--- config.mk ---
export PLATFORM = asap7
export DESIGN_NAME = lvda_serial_word_tx
export DESIGN_NICKNAME = d
export VERILOG_FILES = /design/src/rtl/lvda_serial_word_tx_pkg.sv /design/src/rtl/lvda_sync_edge.sv /design/src/rtl/lvda_serial_word_tx.sv
export SDC_FILE = /design/constraint.sdc
export NUM_CORES = 1
export LEC_CHECK = 0
export ABC_AREA = 1
export BUFFER_PORTS_ARGS = -buffer_cell BUFx2_ASAP7_75t_R
export CORE_MARGIN = 1
export CORE_UTILIZATION = 50
export CORNER = BC
export DETAILED_ROUTE_END_ITERATION = 6
export MAX_ROUTING_LAYER = M5
export PLACE_DENSITY = 0.77
export SLEW_MARGIN = 20
export SYNTH_ARGS = -nofsm -noshare
export SYNTH_HDL_FRONTEND = slang
export SYNTH_SLANG_ARGS = --single-unit
export TNS_END_PERCENT = 30
--- constraint.sdc ---
# times in ps, capacitances in fF
create_clock -name SIM_CLK -period 164 [get_ports SIM_CLK]
set_input_delay 0 -clock SIM_CLK [delete_from_list [all_inputs] [get_ports SIM_CLK]]
set_output_delay 0 -clock SIM_CLK [all_outputs]
set_load 5 [all_outputs]
--- src/rtl/lvda_serial_word_tx_pkg.sv ---
// rtl/lvda_serial_word_tx_pkg.sv - shared LVDC/LVDA serial link definitions
//
// Purpose: constants and FSM encoding shared between the LVDA serial word
//          transmitter and the LVDC capture logic.
// Contents:
//   LVDC_WORD_W       data bits per frame
//   LVDC_GUARD_SLOTS  strobe edges between frame start and the first sampled bit
//   LVDC_SYNC_STAGES  synchroniser depth for the asynchronous link inputs
//   lvdc_state_e      frame FSM state encoding
//   cnt_w()           width of a down-counter that must hold max_val
package lvda_serial_word_tx_pkg;

  localparam int LVDC_WORD_W      = 26;
  localparam int LVDC_GUARD_SLOTS = 1;
  localparam int LVDC_SYNC_STAGES = 2;

  typedef enum logic [1:0] {
    ST_IDLE  = 2'd0,
    ST_GUARD = 2'd1,
    ST_SHIFT = 2'd2,
    ST_LATCH = 2'd3
  } lvdc_state_e;

  function automatic int cnt_w(input int max_val);
    return (max_val < 1) ? 1 : $clog2(max_val + 1);
  endfunction

endpackage

--- src/rtl/lvda_sync_edge.sv ---
// rtl/lvda_sync_edge.sv - multi-flop synchroniser with rising-edge pulse
//
// Purpose: brings an asynchronous level into the i_clk domain and flags its
//          rising edge with a single-cycle pulse.
// Ports:
//   i_clk    in   clock
//   i_rst    in   synchronous reset, active-high; clears every flop
//   i_async  in   asynchronous input level
//   o_level  out  synchronised level (STAGES flops deep)
//   o_rise   out  1-cycle pulse on the first cycle o_level is high
module lvda_sync_edge #(
  parameter int STAGES = 2
) (
  input  logic i_clk,
  input  logic i_rst,
  input  logic i_async,
  output logic o_level,
  output logic o_rise
);

  logic [STAGES-1:0] r_sync;
  logic              r_level_d;

  always_ff @(posedge i_clk) begin
    if (i_rst) begin
      r_sync    <= '0;
      r_level_d <= 1'b0;
    end else begin
      r_sync    <= {r_sync[STAGES-2:0], i_async};
      r_level_d <= r_sync[STAGES-1];
    end
  end

  assign o_level = r_sync[STAGES-1];
  // Combinational edge so that the consumer acts one cycle after the level
  // settles: total latency from the input rise is STAGES+1 clocks.
  assign o_rise  = r_sync[STAGES-1] & ~r_level_d;

endmodule

--- src/rtl/lvda_serial_word_tx.sv ---
// rtl/lvda_serial_word_tx.sv - LVDA serial word transmitter (DATAV driver)
//
// Purpose: shifts a WORD_W-bit word MSB first onto DATA_OUT, paced by the
//          rising edges of the WDA strobe. A PBV rise sampled on a WDA edge
//          starts a frame; GUARD_SLOTS edges follow before the first bit.
// Ports:
//   SIM_CLK   in   single clock
//   SIM_RST   in   synchronous reset, active-high
//   WDA       in   asynchronous bit strobe
//   PBV       in   asynchronous frame-request level
//   tx_data   in   word to transmit
//   tx_valid  in   tx_data valid
//   tx_ready  out  staging register empty
//   DATA_OUT  out  serial data
//   busy      out  frame in GUARD or SHIFT
//   done      out  1-cycle pulse on the receiver latch edge
//   underrun  out  1-cycle pulse when a frame starts with nothing staged
//   restart   out  1-cycle pulse when a frame start aborts a running frame
module lvda_serial_word_tx
  import lvda_serial_word_tx_pkg::*;
#(
  parameter int WORD_W      = LVDC_WORD_W,
  parameter int GUARD_SLOTS = LVDC_GUARD_SLOTS,
  parameter int SYNC_STAGES = LVDC_SYNC_STAGES
) (
  input  logic              SIM_CLK,
  input  logic              SIM_RST,
  input  logic              WDA,
  input  logic              PBV,
  input  logic [WORD_W-1:0] tx_data,
  input  logic              tx_valid,
  output logic              tx_ready,
  output logic              DATA_OUT,
  output logic              busy,
  output logic              done,
  output logic              underrun,
  output logic              restart
);

  localparam int GCNT_W = cnt_w(GUARD_SLOTS);
  localparam int BCNT_W = cnt_w(WORD_W - 1);

  lvdc_state_e       r_state, w_state_nxt;
  logic [WORD_W-1:0] r_sr, w_sr_nxt;
  logic [WORD_W-1:0] r_stage_data;
  logic              r_staged;
  logic              r_pbv_prev;
  logic [GCNT_W-1:0] r_gcnt, w_gcnt_nxt;
  logic [BCNT_W-1:0] r_bcnt, w_bcnt_nxt;
  logic              r_data_out, w_data_out_nxt;
  logic              r_done, w_done_nxt;
  logic              r_underrun, w_underrun_nxt;
  logic              r_restart, w_restart_nxt;

  logic w_wr;
  logic w_wda_s;
  logic w_pbv_s;
  logic w_pbv_rise_unused;
  logic w_fs;
  logic w_load;

  lvda_sync_edge #(.STAGES(SYNC_STAGES)) u_sync_wda (
    .i_clk   (SIM_CLK),
    .i_rst   (SIM_RST),
    .i_async (WDA),
    .o_level (w_wda_s),
    .o_rise  (w_wr)
  );

  // PBV is only ever looked at on a strobe edge, so its own edge pulse is
  // not needed; the level is compared against r_pbv_prev instead.
  lvda_sync_edge #(.STAGES(SYNC_STAGES)) u_sync_pbv (
    .i_clk   (SIM_CLK),
    .i_rst   (SIM_RST),
    .i_async (PBV),
    .o_level (w_pbv_s),
    .o_rise  (w_pbv_rise_unused)
  );

  assign w_fs   = w_wr & w_pbv_s & ~r_pbv_prev;
  assign w_load = tx_valid & ~r_staged;

  // State register
  always_ff @(posedge SIM_CLK) begin
    if (SIM_RST) r_state <= ST_IDLE;
    else         r_state <= w_state_nxt;
  end

  // Next-state logic; a frame start wins over every other transition
  always_comb begin
    w_state_nxt = r_state;
    if (w_fs) begin
      w_state_nxt = ST_GUARD;
    end else if (w_wr) begin
      case (r_state)
        ST_GUARD: if (r_gcnt == GCNT_W'(1)) w_state_nxt = ST_SHIFT;
        ST_SHIFT: if (r_bcnt == '0)         w_state_nxt = ST_LATCH;
        ST_LATCH: w_state_nxt = ST_IDLE;
        default:  w_state_nxt = r_state;
      endcase
    end
  end

  // Output / datapath logic
  always_comb begin
    w_sr_nxt       = r_sr;
    w_gcnt_nxt     = r_gcnt;
    w_bcnt_nxt     = r_bcnt;
    w_data_out_nxt = r_data_out;
    w_done_nxt     = 1'b0;
    w_underrun_nxt = 1'b0;
    w_restart_nxt  = 1'b0;
    if (w_fs) begin
      w_sr_nxt       = r_staged ? r_stage_data : '0;
      w_underrun_nxt = ~r_staged;
      w_restart_nxt  = (r_state != ST_IDLE);
      w_data_out_nxt = 1'b0;
      w_gcnt_nxt     = GCNT_W'(GUARD_SLOTS);
    end else if (w_wr) begin
      case (r_state)
        ST_GUARD: begin
          w_gcnt_nxt = r_gcnt - GCNT_W'(1);
          if (r_gcnt == GCNT_W'(1)) begin
            w_data_out_nxt = r_sr[WORD_W-1];
            w_bcnt_nxt     = BCNT_W'(WORD_W - 1);
          end
        end
        ST_SHIFT: begin
          // This edge is the receiver's sample of the bit on the line.
          if (r_bcnt != '0) begin
            w_sr_nxt       = r_sr << 1;
            w_data_out_nxt = r_sr[WORD_W-2];
            w_bcnt_nxt     = r_bcnt - BCNT_W'(1);
          end else begin
            w_data_out_nxt = 1'b0;
          end
        end
        ST_LATCH: w_done_nxt = 1'b1;
        default:  w_done_nxt = 1'b0;
      endcase
    end
  end

  always_ff @(posedge SIM_CLK) begin
    if (SIM_RST) begin
      r_sr       <= '0;
      r_gcnt     <= '0;
      r_bcnt     <= '0;
      r_data_out <= 1'b0;
      r_done     <= 1'b0;
      r_underrun <= 1'b0;
      r_restart  <= 1'b0;
      r_pbv_prev <= 1'b0;
    end else begin
      r_sr       <= w_sr_nxt;
      r_gcnt     <= w_gcnt_nxt;
      r_bcnt     <= w_bcnt_nxt;
      r_data_out <= w_data_out_nxt;
      r_done     <= w_done_nxt;
      r_underrun <= w_underrun_nxt;
      r_restart  <= w_restart_nxt;
      if (w_wr) r_pbv_prev <= w_pbv_s;
    end
  end

  // Staging register. The frame start drains the old contents before the
  // load below re-fills it, so a word loaded on the same cycle is kept.
  always_ff @(posedge SIM_CLK) begin
    if (SIM_RST) begin
      r_staged     <= 1'b0;
      r_stage_data <= '0;
    end else begin
      if (w_fs) r_staged <= 1'b0;
      if (w_load) begin
        r_staged     <= 1'b1;
        r_stage_data <= tx_data;
      end
    end
  end

  assign tx_ready = ~r_staged;
  assign DATA_OUT = r_data_out;
  assign busy     = (r_state == ST_GUARD) || (r_state == ST_SHIFT);
  assign done     = r_done;
  assign underrun = r_underrun;
  assign restart  = r_restart;

endmodule

Yosys cells after proc, flatten, opt, wreduce, memory -nomap -nowiden --
Cells that the tools add are included.
Cells by class: bitwise gates (word level) 9, equal/unequal tests 8, reductions and logical operators 21, mux-type cells 22, add/subtract/negate cells 2
Operators by type and width (count):
- 26-bit 2-to-1 mux | 5
- 2-bit nonzero test | 7
- 1-bit 2-to-1 mux | 10
- 5-bit 2-to-1 mux | 2
- 5-bit case mux with 2 select lines | 1
- 4-bit AND reduction | 2
- 2-bit != test (second input constant) | 3
- 3-bit != test (second input constant) | 2
- 2-bit case mux with 3 select lines | 1
- 3-bit AND reduction | 2
- 5-bit logical NOT | 1
- 1-bit NOT | 5
- 5-bit AND reduction | 1
- 5-bit nonzero test | 1
- 5-bit by 1-bit subtractor with 5-bit output (second input constant) | 1
- 1-bit bitwise AND | 4
- 2-bit == test (second input constant) | 2
- 2-bit 2-to-1 mux | 2
- 4-bit nonzero test | 1
- 2-bit OR reduction | 2
- 3-bit nonzero test | 1
- 3-bit OR reduction | 1
- 2-bit by 1-bit == test with 1-bit output (second input constant) | 1
- 1-bit case mux with 2 select lines | 1
- other kinds (3) | 3
Word-level totals: word-level logic and storage cells 77, bits in registers 71

Depth between registers and ports, before layout --
word-level depth 6, depth in mapped cells 8, depth with buffers taken out 7

Modules after synthesis --
From an unflattened synthesis, not the netlist that was laid out.
Unflattened totals: cells, all modules 430, area total of the unflattened synthesis 55.287 µm²
Modules (own cells, without submodules):
- lvda_serial_word_tx | area an instance 52.575 µm², cells each 410, times used 1, seq. area each 19.246 µm²
- lvda_sync_edge | area an instance 1.356 µm², cells each 10, times used 2, seq. area each 0.875 µm²

Worst setup path after synthesis --
OpenSTA, ideal clock, no wires.
path kind register -> register, start point register r_staged, end point register r_stage_data[2], period minus slack after synthesis 181.1 ps, buffers on the path 2, data arrival time 166.1 ps, library setup time 15.0 ps, slack -17.1 ps, cell stages (with the launch flop) 7, cell sequence DFFHQNx1 BUFx2 AND2x2 BUFx2 NOR2x1 AO21x1 AND2x2
Between the ends: cells in the longest elaborated chain, start to end 2
Ends and longest elaborated chain:
- start: declaration | RTL line lvda_serial_word_tx.sv:46 | logic r_staged;
- start signal: assignment | RTL line lvda_serial_word_tx.sv:170 | r_staged <= 1'b0;
- start signal: assignment | RTL line lvda_serial_word_tx.sv:173 | if (w_fs) r_staged <= 1'b0;
- start signal: assignment | RTL line lvda_serial_word_tx.sv:175 | r_staged <= 1'b1;
- 1-bit NOT | RTL line lvda_serial_word_tx.sv:81 | assign w_load = tx_valid & ~r_staged;
- 1-bit bitwise AND | RTL line lvda_serial_word_tx.sv:81
- end signal: assignment | RTL line lvda_serial_word_tx.sv:176 | r_stage_data <= tx_data;
- end: declaration | RTL line lvda_serial_word_tx.sv:45 | logic [WORD_W-1:0] r_stage_data;
No other way between the ends. A chain may end at the register's enable or synchronous reset.

Final worst setup path --
start point register r_state[0], end point register r_sr[5]
Between the ends: cells in the longest elaborated chain, start to end 3
Ends and longest elaborated chain:
- start: declaration | RTL line lvda_serial_word_tx.sv:43 | lvdc_state_e r_state, w_state_nxt;
- start signal: assignment | RTL line lvda_serial_word_tx.sv:86 | else r_state <= w_state_nxt;
- 2-bit == test | RTL line lvda_serial_word_tx.sv:120 | case (r_state)
- 2-bit nonzero test (no source line)
- 3-bit AND reduction (no source line)
- end signal: assignment | RTL line lvda_serial_word_tx.sv:155 | r_sr <= w_sr_nxt;
- end: declaration | RTL line lvda_serial_word_tx.sv:44 | logic [WORD_W-1:0] r_sr, w_sr_nxt;
No other way between the ends.

==> results.md <==
* Status: finished, violations left
* Failing checks: setup timing
* DRC Markers at 0
* Fin crit period at 167 ps
* CTS Root Buffer Type: BUFx2
* Syn_nets at 433
* Count leader, synth: NOR2x1
* Hold Path Class: primary input to register
* Max incr delay on CP at ~50 ps
* Drt total wl at around 960 µm
* Largest net degree at the start of global routing at 34
* Global-route wire length before repair at 1640 µm
* Least-Margin Pin Slew at 65.8 ps
* Final hold vios at 0
* All-Layer GR Usage at 0.108
* Global route overflow at 0
* Synth cell types at 27
* Post-synthesis average cell area at 0.131 µm²
* Via density at a little under 6
* Core box area at around 100 µm²
* Cell mode on critical path: AOI21x1
* Largest area contributor in the netlist: DFFHQNx1
* CP Max Fanout at 9
* FMAX at 5.98 GHz
* Clock Sinks at between 70 and 80
* Vias in the first global route at 3,757
* CTS tree: built
* Post-synthesis sequential area ratio at 0.393
* Leakage power total at about 46 nW
* Post-synth top area share at 0.393
* Gp weighted congestion at 0.564
* IO Pins at 37
* Synth async-reset ratio at 0
* Total length of routed M3 wires at 484 µm
* Iter 0 DRT Violations at 45
* Final core occ at 0.672
* Synth Cell Area at between 50 and 60 µm²
* Routed wire per std cell at 1.50 µm
* WHS at about 1.9 ps
* Clock Latency Late Sink at 48 ps
* Unrepaired setup endpoints after global routing: yes
* M2 Wirelength at 393 µm
* Htree depth at 3
* Slew HR at 0.794
* CP bufs+invs at 3
* Rows at 37
* Clk buf depth at 2
* Port buffer count at 36
* P&R area growth vs syn at 30.0%
* Die footprint at around 150 µm²
* Required time of the critical path at approximately 200 ps
* Synthesis Warnings at 1
* Synth cell count leaders: NOR2x1, DFFHQNx1, AOI21x1
* Worst Skew at 4.74 ps
* Arrival time worst endpoint at 202 ps
* CP Capture Type: register
* Critical path type: register to register
* Synth area leaders: DFFHQNx1, NOR2x1, AOI21x1
* Yosys reg bits at just over 70
* Number of max-cap violations at 0
* # fillers at 454
* Routed via count at 3,772
* Share of cells above drive strength 1 at 0.440
* Antenna Cells at 0
* Crit-path cells: INVx4 -> NOR2x2 -> INVx5 -> AOI21x1 -> NAND2x2 -> BUFx6f -> AOI21x1 -> AOI21x1
* Period utilization at 1.02
* Max-slew violations at 0
* VDD IR max at 6.26 mV
* Starting Density at 0.517
* Worst path slowest cell: DFFHQNx1
* Crit-path leading delay family: flip-flops
* Power Dens Cells at about 20,000 mW/mm²
* Post-DRT Antenna Nets at 0
* Flop2flop setup slack at -3 ps
* Startpoint Class: register
* Fin nets at 590
* CTS Buf Count at 9
* Cells after Synth at 402
* DR WL M4 at 47 µm
* Dominant synthesized flop cell: DFFHQNx1
* Die Wd at 12.3 µm
* Reg clk slew, reported paths at 29 ps
* DP HPWL at 594 µm
* Final setup fails at 20
* DIE HEIGHT at 12.3 µm
* Final worst slack at -3.20 ps
* DR pass1 iterations at 2
metrics by stage:
step | cell area [µm²] | power [mW] | instances | TNS [ps] | setup slack (ps)
4_1_cts | 67.8 | 1.37 | 633 | -1.38 | -0.780
6_report | 68.5 | 1.37 | 638 | -29.6 | -3.20
3_3_place_gp | 58.7 | 0.829 | 523 | 0 | 2.80
5_1_grt | 68.5 | 1.40 | 638 | -142 | -6.77
2_1_floorplan | 52.9 | 0.804 | 402 | -274 | -11.6
3_5_place_dp | 58.7 | 0.830 | 523 | 0 | 0.750
registers in the layout, indices dropped and copies added, names as in the netlist, 2 cells and up:
register,flops
r_sr,26
u_sync_pbv.r_sync,2
r_state,2
u_sync_wda.r_sync,2
r_bcnt,5
r_stage_data,26
power by group:
part	internal (mW)	leakage, nW	switching [mW]
clock network	0.261	1.54	0.247
registers	0.669	11.7	0.0156
logic	0.105	32.9	0.0750
total	1.04	46.2	0.337
worst reg2reg max path, stage delays in order (launching register included):
cell      delay, ps
DFFHQNx1         50
INVx4            10
NOR2x2           13
INVx5             8
AOI21x1          14
NAND2x2          18
BUFx6f           20
AOI21x1          11
AOI21x1           9
routing by layer:
| metal | share of wire | GRT usage |
|---|---|---|
| M7 | 0 | - |
| M3 | 0.51 | 0.169 |
| M5 | 0.031 | 0.0338 |
| M4 | 0.049 | 0.0178 |
| M2 | 0.41 | 0.185 |
| M6 | 0 | - |
cells by family after synthesis:
logic type      after synthesis  share of synthesized area
flops                        71                      0.393
xor+xnor                      1                    0.00304
buf+inv                      50                     0.0689
compound gates              107                      0.220
simple gates                173                      0.315
final timing paths:
kind,end,cells past startpoint,from
worst min register to register,u_sync_pbv.r_sync[1],1,u_sync_pbv.r_sync[0]
worst max-delay path,r_sr[5],8,r_state[0]
worst min-delay path,r_gcnt,4,SIM_RST
worst max register to register,r_sr[5],8,r_state[0]
final cells by class:
| class | instances | area [µm²] | area share |
|---|---|---|---|
| Multi-Input combinational cell | 281 | 28.5 | 0.416 |
| Sequential cell | 71 | 20.7 | 0.303 |
| Timing Repair Buffer | 169 | 13.9 | 0.203 |
| Tap cell | 74 | 2.16 | 0.0315 |
| Clock buffer | 13 | 1.68 | 0.0245 |
| Inverter | 27 | 1.34 | 0.0196 |
| Clock inverter | 3 | 0.219 | 0.00319 |
cell usage in the layout (no fill, tap or decap), types with 2 or more instances in the layout:
| cell | n |
|---|---|
| BUFx2 | 134 |
| NOR2x1 | 81 |
| DFFHQNx1 | 69 |
| AOI21x1 | 57 |
| NAND2x1 | 36 |
| AND2x2 | 31 |
| AO21x1 | 29 |
| BUFx3 | 29 |
| INVx1 | 22 |
| BUFx6f | 12 |
| OAI21x1 | 10 |
| OA21x2 | 8 |
| NAND2x2 | 6 |
| NAND3x1 | 6 |
| NOR2x2 | 5 |
| INVx3 | 4 |
| AND3x1 | 3 |
| BUFx4f | 3 |
| INVx2 | 2 |
| OA211x2 | 2 |
| BUFx12 | 2 |
| DFFHQNx2 | 2 |
what timing repair did:
action	in CTS	in global routing
setup buffers	4	5
resized for setup	8	4
pin swaps	2	14
hold buffers	90	0
endpoints found under the hold margin	65	0
endpoints found under the setup margin	23	52
No activity file was read; power rests on OpenSTA's default activity.
